File: config.mk
export PLATFORM = asap7
export DESIGN_NAME = add_seq_arb
export DESIGN_NICKNAME = d
export VERILOG_FILES = /design/src/rtl/add_seq_pkg.sv /design/src/rtl/add_seize.sv /design/src/rtl/add_seq_arb.sv
export SDC_FILE = /design/constraint.sdc
export NUM_CORES = 1
export LEC_CHECK = 0
export ABC_AREA = 1
export ABC_CLOCK_PERIOD_IN_PS = 780
export BUFFER_PORTS_ARGS = -buffer_cell BUFx2_ASAP7_75t_R
export CAP_MARGIN = 20
export CORE_UTILIZATION = 61
export CORNER = BC
export CTS_BUF_LIST = BUFx2_ASAP7_75t_R
export DETAILED_ROUTE_END_ITERATION = 10
export GPL_TIMING_DRIVEN = 0
export MAX_ROUTING_LAYER = M5
export PLACE_DENSITY = 0.95
export SETUP_SLACK_MARGIN = 50.0
export SLEW_MARGIN = 20
export SYNTH_ARGS = -nofsm -noshare
export SYNTH_HDL_FRONTEND = slang
export SYNTH_SLANG_ARGS = --single-unit
File: constraint.sdc
# times in ps, capacitances in fF
create_clock -name clk -period 780 [get_ports clk]
set_input_delay 39 -clock clk [delete_from_list [all_inputs] [get_ports clk]]
set_output_delay 39 -clock clk [all_outputs]
set_load 1 [all_outputs]
File: src/rtl/add_seq_pkg.sv
// Shared definitions for the word-serial arbitrated adder: word width,
// FSM state encoding and requester-id type.
package add_seq_pkg;

    localparam int WORD_W = 16;

    typedef enum logic [1:0] {
        IDLE,
        RUN,
        DONE
    } state_t;

    typedef logic id_t;

endpackage

File: src/rtl/add_seize.sv
// Shared 16-bit adder slice: sum and carry-out (rout) of a + b + cin.
module add_seize
    import add_seq_pkg::*;
(
    input  logic [WORD_W-1:0] a,
    input  logic [WORD_W-1:0] b,
    input  logic              cin,
    output logic [WORD_W-1:0] sum,
    output logic              rout
);

    assign {rout, sum} = {1'b0, a} + {1'b0, b} + {{WORD_W{1'b0}}, cin};

endmodule

File: src/rtl/add_seq_arb.sv
// Two-requester round-robin front end feeding a word-serial adder built on
// one add_seize slice. Optional subtract mode: define ADD_SEQ_ARB_SUB_EN.
module add_seq_arb
    import add_seq_pkg::*;
#(
    parameter int NWORDS = 4
) (
    input  logic                     clk,
    input  logic                     rst_n,
    input  logic                     req0_valid,
    input  logic                     req1_valid,
    output logic                     req0_ready,
    output logic                     req1_ready,
    input  logic [WORD_W*NWORDS-1:0] req0_a,
    input  logic [WORD_W*NWORDS-1:0] req0_b,
    input  logic [WORD_W*NWORDS-1:0] req1_a,
    input  logic [WORD_W*NWORDS-1:0] req1_b,
    input  logic                     req0_cin,
    input  logic                     req1_cin,
`ifdef ADD_SEQ_ARB_SUB_EN
    input  logic                     req0_sub,
    input  logic                     req1_sub,
`endif
    output logic                     rsp_valid,
    input  logic                     rsp_ready,
    output logic [WORD_W*NWORDS-1:0] rsp_sum,
    output logic                     rsp_cout,
    output logic                     rsp_id,
    output logic                     busy
);

    localparam int KW = (NWORDS > 1) ? $clog2(NWORDS) : 1;

    state_t                          state;
    id_t                             last_id;
    id_t                             cur_id;
    id_t                             grant_id;
    logic [NWORDS-1:0][WORD_W-1:0]   a_reg;
    logic [NWORDS-1:0][WORD_W-1:0]   b_reg;
    logic [NWORDS-1:0][WORD_W-1:0]   sum_reg;
    logic                            carry;
    logic [KW-1:0]                   k;
    logic [WORD_W-1:0]               add_b;
    logic [WORD_W-1:0]               add_sum;
    logic                            add_rout;
    logic                            start_carry;
`ifdef ADD_SEQ_ARB_SUB_EN
    logic                            sub_reg;
`endif

    // On a tie the requester that was not served last wins.
    always_comb begin
        grant_id = id_t'(req1_valid);
        if (req0_valid && req1_valid) begin
            grant_id = ~last_id;
        end
    end

    assign req0_ready = (state == IDLE) && req0_valid && !grant_id;
    assign req1_ready = (state == IDLE) && req1_valid &&  grant_id;
    assign busy       = (state != IDLE);
    assign rsp_sum    = sum_reg;
    assign rsp_id     = cur_id;

`ifdef ADD_SEQ_ARB_SUB_EN
    // Subtraction is a + ~b + 1, so the seed carry is forced high.
    assign add_b       = sub_reg ? ~b_reg[k] : b_reg[k];
    assign start_carry = grant_id ? (req1_sub | req1_cin) : (req0_sub | req0_cin);
`else
    assign add_b       = b_reg[k];
    assign start_carry = grant_id ? req1_cin : req0_cin;
`endif

    add_seize u_add (
        .a    (a_reg[k]),
        .b    (add_b),
        .cin  (carry),
        .sum  (add_sum),
        .rout (add_rout)
    );

    always_ff @(posedge clk or negedge rst_n) begin
        if (!rst_n) begin
            state     <= IDLE;
            rsp_valid <= 1'b0;
            rsp_cout  <= 1'b0;
            cur_id    <= 1'b0;
            last_id   <= 1'b1;
            carry     <= 1'b0;
            k         <= '0;
            a_reg     <= '0;
            b_reg     <= '0;
            sum_reg   <= '0;
`ifdef ADD_SEQ_ARB_SUB_EN
            sub_reg   <= 1'b0;
`endif
        end else begin
            case (state)
                IDLE: begin
                    if (req0_ready || req1_ready) begin
                        a_reg  <= grant_id ? req1_a : req0_a;
                        b_reg  <= grant_id ? req1_b : req0_b;
                        carry  <= start_carry;
                        cur_id <= grant_id;
                        k      <= '0;
`ifdef ADD_SEQ_ARB_SUB_EN
                        sub_reg <= grant_id ? req1_sub : req0_sub;
`endif
                        state  <= RUN;
                    end
                end
                RUN: begin
                    sum_reg[k] <= add_sum;
                    carry      <= add_rout;
                    k          <= k + 1'b1;
                    if (k == KW'(NWORDS - 1)) begin
                        rsp_cout  <= add_rout;
                        rsp_valid <= 1'b1;
                        k         <= '0;
                        state     <= DONE;
                    end
                end
                DONE: begin
                    if (rsp_ready) begin
                        rsp_valid <= 1'b0;
                        last_id   <= cur_id;
                        state     <= IDLE;
                    end
                end
                default: state <= IDLE;
            endcase
        end
    end

endmodule

==> impl_metrics.yaml, run 1 <==
cells_and_area:
  antenna_cells: 0
  syn2layout_area_growth_pct: 27.7
  fill_cells: 1233
  nNetsFinal: 2441
  instances_no_fill: 2323
  seq_area_sq_um: 76.2
  multi_input_area_sq_um: 93.3
  drive_gt1_share_pct: 36.5
logic_synthesis:
  synth_comb_area_leader: "simple AND/OR/NAND/NOR gates"
  ys_warn_count: 1
  synth-xor-area-share_pct: 2.19
  synth-seq-cells: 201
  synth-seq-area-share_pct: 40.9
  syn_area_sq_um: 186
  synth_cells: 1468
  synth_top_area_share_pct: 40.9
  synth_top_area_cell: "DFFASRHQNx1"
  syn_area_per_cell_sq_um: 0.127
  synthTopCellsByArea: "DFFASRHQNx1, AO21x1, NOR2x1"
  synth_cell_types: 33
  async_flop_share_pct: 100
  synth-simple-area-share_pct: 24.4
  synth-compound-area-share_pct: 23.3
  ys.flop_type: "DFFASRHQNx1"
  synth-adder-area-share_pct: 0.219
critical_path:
  end_kind: "flip-flop"
  critPathLaunchType: "flip-flop"
  rr_worst_depth: 15
  worstReg2RegEnd: "rsp_sum[10]"
  cp.arrival_ps: 432
  cp_max_fo: 10
  r2r_slack_ps: 397
  crit_required_ps: 828
  criticalPathCategory: "reg2reg"
  reg2reg_from: "k[0]"
grt:
  grt_max_degree: 69
  gr-usage-all-layers_pct: 20.9
  grt_pass1_wl_mm: 7.86
  grt_pass1_vias: 15500
  grt_overflow: 0
outcome:
  status: "finished clean"
place:
  place_inst: 2131
  dp_hpwl_mm: 3.83
  port-buffer-count: 332
  pre_cts_slack_ps: 409
  gp_congestion: 0.701
hold_path:
  hold_end: "b_reg[22]"
  hold_path_class: "in2reg"
  hp-start: "req1_b[22]"
  hold_path_depth: 4
cts:
  clockBufferDepth: 3
  cts_buffers: 35
  htree_levels: 2
  ctsResizeCount: 0
  post-cts-setup-buffers: 0
  cts_tree: "done"
  clkTransAtPathRegs_ps: 21
  root_buffer: "BUFx2"
  cts_sinks: 201
  clkLatencyLatePin_ps: 68
sta:
  clock_skew_ps: 7.63
  rsz0062_at_grt: "no"
  holdWs_ps: 5.39
  slew_viol_final: 0
  finalWorstSetupSlack_ps: 397
  finalHoldViolCount: 0
  final.setup.tns_ps: 0
  fmax_ghz: 2.61
  finalCritPeriodShare_pct: 49.2
  slew_headroom_pct: 49.8
  period_needed_ps: 383
  tightest_slew_ps: 161
  setup-violations-final: 0
floorplanning:
  dieArea_sq_um: 379
  core_sq_um: 301
  die_y_um: 19.5
  row_count: 64
  io_pins: 333
  initial_core_util_pct: 61.8
  fp.dieW_um: 19.5
drt:
  drt-initial-drc-count: 454
  routed_wl_mm: 5.12
  via_per_inst: 7.03
  dr.pass1.iters: 4
  wl_per_cell_um: 2.20
  ant_nets: 0
  num_vias: 16300
  drc: 0
power_and_ir_drop:
  total_power_uw: 3080
  power_leakage_uw: 0.122
  ir_worst_vdd_mv: 5.84
  powerDensity_nw_per_um2: 13000
job:
  maxCapViolations: 0
layer usage:
| metal | GRT usage [%] | share of wire, % | routed length [um] | vias up |
|---|---|---|---|---|
| M2 | 35.0 | 28 | 1450 | 8332 |
| M1 | - | - | - | 5944 |
| M4 | 3.55 | 16 | 803 | 318 |
| M3 | 33.5 | 49 | 2530 | 1747 |
| M6 | - | 0 | 0 | 0 |
| M5 | 6.43 | 6.5 | 334 | 0 |
| M7 | - | 0 | 0 | - |
cell usage after synthesis (3+ instances only):
| library cell | count |
|---|---|
| BUFx6f | 6 |
| INVx1 | 184 |
| AO21x1 | 316 |
| OA21x2 | 21 |
| AOI22x1 | 20 |
| INVx2 | 6 |
| DFFASRHQNx1 | 201 |
| BUFx2 | 84 |
| NAND2x1 | 101 |
| NOR2x2 | 6 |
| AND2x2 | 99 |
| AOI21x1 | 48 |
| XNOR2x2 | 4 |
| NAND2x2 | 13 |
| XOR2x2 | 16 |
| NOR2x1 | 141 |
| AO21x2 | 4 |
| AND2x4 | 3 |
| BUFx12f | 3 |
| OAI21x1 | 35 |
| OR2x2 | 4 |
| BUFx3 | 5 |
| AND3x1 | 132 |
| XNOR2x1 | 4 |
cell usage in the layout (no fill, tap or decap), types with 2 or more instances in the layout:
cell type	instances
NAND2x2	13
DFFASRHQNx1	201
BUFx2	602
BUFx12f	3
NAND2x1	101
AO21x2	4
NOR2x2	6
BUFx3	5
FAx1	2
AND2x2	99
BUFx6f	6
OAI21x1	35
OR2x2	4
NOR2x1	141
XNOR2x1	4
NAND3x1	2
OA21x2	21
BUFx16f	3
AO21x1	316
INVx1	184
AND2x4	3
AO221x1	2
AOI22x1	20
TIEHIx1	201
AND3x1	132
INVx2	11
AOI21x1	48
XOR2x2	16
XNOR2x2	4
worst max-delay path by stage:
stage	cells past startpoint	end	startpoint
3_5_place_dp	15	rsp_sum[10]	k[0]
2_1_floorplan	15	rsp_sum[26]	k[0]
3_3_place_gp	1	last_id	rst_n
6_report	15	rsp_sum[10]	k[0]
5_1_grt	15	rsp_sum[10]	k[0]
4_1_cts	15	rsp_sum[10]	k[0]
per-stage QoR:
stage	cell area [sq um]	utilization (%)
after floorplan	195	-
after global placement	223	74.0
after detailed placement	224	74.3
after CTS	237	78.7
after global routing	238	78.9
final	238	78.9
power by group:
| part | leakage [uW] | switching [uW] | internal [uW] | total [uW] |
|---|---|---|---|---|
| logic | 0.0971 | 1230 | 884 | 2110 |
| clock network | 0.00238 | 140 | 86.7 | 227 |
| registers | 0.0230 | 88.7 | 655 | 743 |
| total | 0.122 | 1460 | 1620 | 3080 |
cells by family after synthesis:
logic type,Yosys count
flip-flops,201
other,1
adder cells (fa/ha/maj),2
XOR/XNOR,25
AND/OR/NAND/NOR,502
buffers and inverters,289
AO/OA/AOI/OAI,448
area by class of cell:
cell class | instances | area share, %
buffer | 98 | 3.46
tie | 201 | 3.70
tap | 128 | 1.57
inverter | 191 | 3.57
sequential | 201 | 32.0
timing repair buffer | 471 | 14.8
clock buffer | 51 | 1.56
multi-input combinational | 977 | 39.2
clock inverter | 5 | 0.123
repair_timing:
action	in CTS	in global routing
hold buffers	128	8
setup endpoints to repair	0	0
hold endpoints to repair	160	8
critical path, cell delays in order, from the launching register on:
cell and delay, ps:
DFFASRHQNx1 61, INVx2 14, BUFx6f 20, BUFx6f 19, OA21x2 18, OA21x2 12
AO221x1 28, FAx1 26, INVx1 14, FAx1 25, NOR3x1 20, AOI21x1 19
OAI21x1 19, AO21x1 24, XNOR2x1 25, AOI21x1 13
(Power assumes the default switching activity.)
==> run 2, diff against run 1 <==
Settings changed: ABC_AREA 1 to 0, ABC_CLOCK_PERIOD_IN_PS 780 to 320, CORE_UTILIZATION 61 to 51, PLACE_DENSITY 0.95 to 0.91.
Clock period 780 ps to 320 ps, I/O delays scaled along.
==> impl_metrics.yaml, run 2 <==
floorplanning:
  die_y_um: 21.0
  initial_core_util_pct: 51.5
  core_sq_um: 359
  row_count: 70
  dieArea_sq_um: 443
  fp.dieW_um: 21.0
  io_pins: 333
logic_synthesis:
  synth-xor-area-share_pct: 2.61
  async_flop_share_pct: 100
  synth-seq-area-share_pct: 41.2
  synth-seq-cells: 201
  ys.flop_type: "DFFASRHQNx1"
  synth_comb_area_leader: "compound AO/OA/AOI/OAI gates"
  syn_area_sq_um: 185
  synth-simple-area-share_pct: 22.0
  synth_cells: 1403
  synth_top_area_share_pct: 41.2
  yosys.cell_count.top_type: "INVx1"
  synth-adder-area-share_pct: 0.930
  synth_top_area_cell: "DFFASRHQNx1"
  ys_warn_count: 1
  syn_area_per_cell_sq_um: 0.132
  synth-compound-area-share_pct: 23.8
  synth_cell_types: 39
  synthTopCellsByArea: "DFFASRHQNx1, OA211x2, NAND2x1"
  synthTopCellsByCount: "INVx1, DFFASRHQNx1, NAND2x1"
critical_path:
  cp_max_fo: 10
  slowest_stage: "DFFASRHQNx1"
  criticalPathCategory: "reg2reg"
  cpPeakStageDelay_ps: 47
  cp.arrival_ps: 450
  worst-path-buf-inv: 6
  end_kind: "flip-flop"
  critPathLaunchType: "flip-flop"
  crit_path_cell_trace: "BUFx6f > BUFx12f > INVx2 > BUFx6f > OAI21x1 > AO21x1 > FAx1 > INVx1 > FAx1 > INVx1 > AO221x1 > AO21x1 > AO221x2 > AO21x2 > XOR2x2 > OA21x2"
  crit_required_ps: 371
  path_delay_family: "compound AO/OA/AOI/OAI gates"
cells_and_area:
  final_common_cell: "BUFx2"
  nNetsFinal: 2896
  antenna_cells: 0
  post-route-util_pct: 76.9
  syn2layout_area_growth_pct: 49.3
  drive_gt1_share_pct: 61.1
  final_cell_mix: "BUFx2, INVx1, DFFASRHQNx1, TIEHIx1, NAND2x1"
power_and_ir_drop:
  power.share.switching_pct: 42.8
  power_leakage_uw: 0.156
  seq_power_share_pct: 22.8
  p_int_uw: 5330
  total_power_uw: 9320
  switchingPower_uw: 3980
  powerDensity_nw_per_um2: 33700
  clock_power_share_pct: 6.3
  pwr-share-comb_pct: 70.9
  ir_worst_vdd_mv: 16.6
drt:
  dr.pass1.iters: 5
  routed_wl_mm: 7.96
  via_per_inst: 7.65
  ant_nets: 0
  wl_per_cell_um: 2.85
  drt-initial-drc-count: 651
  num_vias: 21400
  drc: 0
grt:
  grt_pass1_wl_mm: 9.72
  grt_overflow: 0
  grt_max_degree: 73
  grt_pass1_vias: 17700
  gr-usage-all-layers_pct: 23.4
sta:
  slew_headroom_pct: 30.4
  fmax_ghz: 2.51
  finalWorstSetupSlack_ps: -78.7
  rsz0062_at_grt: "yes"
  holdWs_ps: 2.54
  period_needed_ps: 399
  slew_viol_final: 0
  setup-violations-final: 51
  finalCritPeriodShare_pct: 125
  clock_skew_ps: 13.0
  final.setup.tns_ps: -2175
  finalHoldViolCount: 0
  tightest_slew_ps: 223
cts:
  cts_buffers: 35
  cts_tree: "done"
  clkTransAtPathRegs_ps: 25
  cts_sinks: 201
  clockBufferDepth: 3
  clkLatencyLatePin_ps: 75
  root_buffer: "BUFx2"
  htree_levels: 2
outcome:
  violations: "setup timing"
  status: "finished with violations"
place:
  pre_cts_slack_ps: -69.9
  dp_hpwl_mm: 3.96
  port-buffer-count: 332
  gp_congestion: 0.669
hold_path:
  hold_path_class: "in2reg"
job:
  maxCapViolations: 0
==> run 2: routing by layer <==
metal / wire length, um / vias to the layer above / track usage (%)
M7: 0 / - / -
M1: - / 6835 / -
M4: 1420 / 792 / 6.50
M3: 3970 / 3375 / 39.4
M5: 764 / 0 / 8.49
M6: 0 / 0 / -
M2: 1800 / 10400 / 33.3
==> run 2: path summary, 6_finish.rpt <==
path                                     to  startpoint  slack, ps  cells after the start
min in group asynchronous         a_reg[62]       rst_n         11                      6
worst min-delay path              b_reg[30]  req0_b[30]          3                      6
worst min register to register       rsp_id      rsp_id         41                      1
worst max-delay path            rsp_sum[12]        k[0]        -79                     16
worst max register to register  rsp_sum[12]        k[0]        -79                     16
max in group asynchronous       rsp_sum[58]       rst_n        230                      6
==> run 2: cell type report <==
class                   count  area, sq um
flip-flops and latches    201         76.2
repair buffers            991         73.0
clock inverters            12        0.714
well taps                 140         4.08
fillers                  1026         83.1
clock buffers              47         3.43
tie cells                 201         8.79
inverters                 214         9.37
multi-input cells         892         91.7
plain buffers              95         8.94
==> run 2: stage by stage <==
| step | instance area [sq um] | cells |
|---|---|---|
| 4_1_cts | 260 | 2582 |
| 6_report | 276 | 2793 |
| 3_3_place_gp | 223 | 2075 |
| 2_1_floorplan | 194 | 1603 |
| 3_5_place_dp | 223 | 2077 |
| 5_1_grt | 276 | 2793 |
==> run 2: logic make-up after synthesis <==
family | after synthesis
xor gates and xnor gates | 30
adders and majority gates | 12
DFF | 201
buffers and inverters | 309
other | 1
and+or+nand+nor | 456
AOI/OAI and AO/OA | 394
==> run 2: power groups by stage <==
stage	Sequential [uW]	Combinational, uW	Clock (uW)
2_1_floorplan	2040	4560	0
3_3_place_gp	2110	5360	0
3_5_place_dp	2100	5440	0
4_1_cts	2080	6080	550
5_1_grt	2130	6730	603
6_report	2120	6600	591
==> run 2: tightest hold or removal path: stages <==
cell     delay, ps
BUFx2           11
NAND2x1         11
OA211x2         20
BUFx2           14
AOI21x1          6
BUFx2           13
==> run 2: timing repair <==
action / 4_1_cts / 5_1_grt
setup endpoints to repair: 65 / 125
hold buffers: 432 / 211
hold endpoints to repair: 194 / 114
resized for setup: 8 / 17
setup buffers: 14 / 0
pin swaps: 22 / 12
==> run 3, diff against run 2 <==
Settings changed: ABC_AREA 0 to 1.
==> impl_metrics.yaml, run 3 (same netlist as run 1, synthesis figures left out) <==
outcome:
  status: "finished with violations"
  violations: "setup timing"
place:
  gp_congestion: 0.693
  port-buffer-count: 332
  dp_hpwl_mm: 3.92
  pre_cts_slack_ps: -47.2
power_and_ir_drop:
  powerDensity_nw_per_um2: 31000
  seq_power_share_pct: 21.9
  power.share.switching_pct: 47.1
  total_power_uw: 8350
  switchingPower_uw: 3940
  ir_worst_vdd_mv: 18.4
  power_leakage_uw: 0.142
  p_int_uw: 4410
  pwr-share-comb_pct: 71.1
  clock_power_share_pct: 7.0
grt:
  grt_pass1_vias: 17800
  grt_max_degree: 74
  grt_overflow: 0
  grt_pass1_wl_mm: 9.33
  gr-usage-all-layers_pct: 21.1
cells_and_area:
  antenna_cells: 0
  fill_cells: 1269
  seq_area_sq_um: 76.2
  final_cell_mix: "BUFx2, AO21x1, DFFASRHQNx1, TIEHIx1, INVx1"
  multi_input_area_sq_um: 93.5
  syn2layout_area_growth_pct: 44.8
  nNetsFinal: 2861
  final_common_cell: "BUFx2"
  drive_gt1_share_pct: 46.9
sta:
  fmax_ghz: 2.84
  slew_headroom_pct: 39.4
  final.setup.tns_ps: -791
  finalHoldViolCount: 0
  finalCritPeriodShare_pct: 110
  slew_viol_final: 0
  clock_skew_ps: 9.72
  period_needed_ps: 353
  rsz0062_at_grt: "yes"
  tightest_slew_ps: 194
  setup-violations-final: 49
  finalWorstSetupSlack_ps: -32.7
floorplanning:
  io_pins: 333
  row_count: 70
  core_sq_um: 360
  dieArea_sq_um: 446
  die_y_um: 21.1
  fp.dieW_um: 21.1
  initial_core_util_pct: 51.7
drt:
  num_vias: 20000
  wl_per_cell_um: 2.50
  routed_wl_mm: 6.88
  dr.pass1.iters: 5
  dr_wl_m4_mm: 1.08
  drt-initial-drc-count: 569
  ant_nets: 0
  drt-m2-wl_mm: 1.73
  drc: 0
  m3_length_mm: 3.57
  via_per_inst: 7.24
critical_path:
  crit_required_ps: 369
  slowest_stage: "DFFASRHQNx1"
  crit_path_cell_trace: "INVx2 > BUFx6f > BUFx12f > OA21x2 > OA21x2 > AO221x1 > FAx1 > INVx1 > FAx1 > NOR3x1 > AOI21x1 > OAI21x1 > AO21x1 > XNOR2x1 > AOI21x1"
  cp_max_fo: 4
  critPathLaunchType: "flip-flop"
  criticalPathCategory: "reg2reg"
  cpPeakStageDelay_ps: 55
  rr_worst_depth: 15
  end_kind: "flip-flop"
  cp.arrival_ps: 402
cts:
  clockBufferDepth: 3
  clkTransAtPathRegs_ps: 21
  clkLatencyLatePin_ps: 70
  cts_buffers: 36
  htree_levels: 2
  cts_sinks: 201
  cts_tree: "done"
  root_buffer: "BUFx2"
hold_path:
  hold_path_class: "in2reg"
  hold_path_depth: 5
job:
  maxCapViolations: 0
[run 3: changes by cell type in the layout (fill, tap and decap cells not counted), moves of 20 or more]
cell     change
AO21x1     +288
OA211x2    -135
AND3x1     +124
NOR2x1     +117
OA21x2      -96
BUFx2       -87
NAND2x1     -72
OR3x1       -66
OR2x2       -38
INVx1       -30
AOI21x1     -27
AND2x2      -26
AOI22x1     +20
[run 3: per-layer routing]
| layer | up-vias | part of all wire, % | track usage [%] |
|---|---|---|---|
| M3 | 2660 | 52 | 35.3 |
| M4 | 531 | 16 | 4.28 |
| M2 | 9978 | 25 | 32.6 |
| M7 | - | 0 | - |
| M5 | 0 | 7.3 | 6.81 |
| M1 | 6786 | - | - |
| M6 | 0 | 0 | - |
[run 3: worst paths after layout]
kind / startpoint / end / slack [ps]
setup / recovery: k[0] / rsp_sum[10] / -33
hold / removal: req1_a[0] / a_reg[0] / 4
setup reg to reg: k[0] / rsp_sum[10] / -33
hold reg to reg: rsp_valid / rsp_valid / 41
max in group asynchronous: rst_n / last_id / 221
min in group asynchronous: rst_n / rsp_sum[46] / 14
[run 3: layout make-up]
cell class                 count  share of cell area (%)
tie                          201                    3.26
buffer                        98                    3.14
tap                          140                    1.51
inverter                     191                    3.16
multi-input combinational    977                    34.7
timing repair buffer         890                    24.5
clock inverter                 4                  0.0865
clock buffer                  53                    1.43
sequential                   201                    28.3
[run 3: repair_timing]
item / in CTS / in global routing
resized for setup: 10 / 5
setup buffers: 22 / 4
endpoints found under the hold margin: 191 / 81
hold buffers: 446 / 84
pin swaps: 29 / 17
endpoints found under the setup margin: 146 / 156
[run 3: stage by stage]
stage	hold slack, ps	utilization (%)	cell area, sq um	std cells
global route	0.254	74.8	270	2755
detailed placement	25.5	62.2	224	2142
global placement	24.9	62.0	223	2140
finish	3.74	74.8	270	2755
floorplan	-9.79	-	195	1668
CTS	-19.9	73.0	263	2667
[run 3: power groups by stage]
stage               Sequential [uW]  Combinational (uW)  Clock [uW]
detailed placement             1840                5070           0
floorplan                      1810                4260           0
global placement               1840                4990           0
global route                   1840                6070         608
CTS                            1810                5600         557
finish                         1830                5930         588
[run 3: critical path, delay by kind of cell, from the launching register on]
kind / cells / cell delay (ps)
buffers and inverters: 4 / 52
and+or+nand+nor: 1 / 19
adders and majority gates: 2 / 49
DFF: 1 / 55
xor gates and xnor gates: 1 / 26
AOI/OAI and AO/OA: 7 / 128
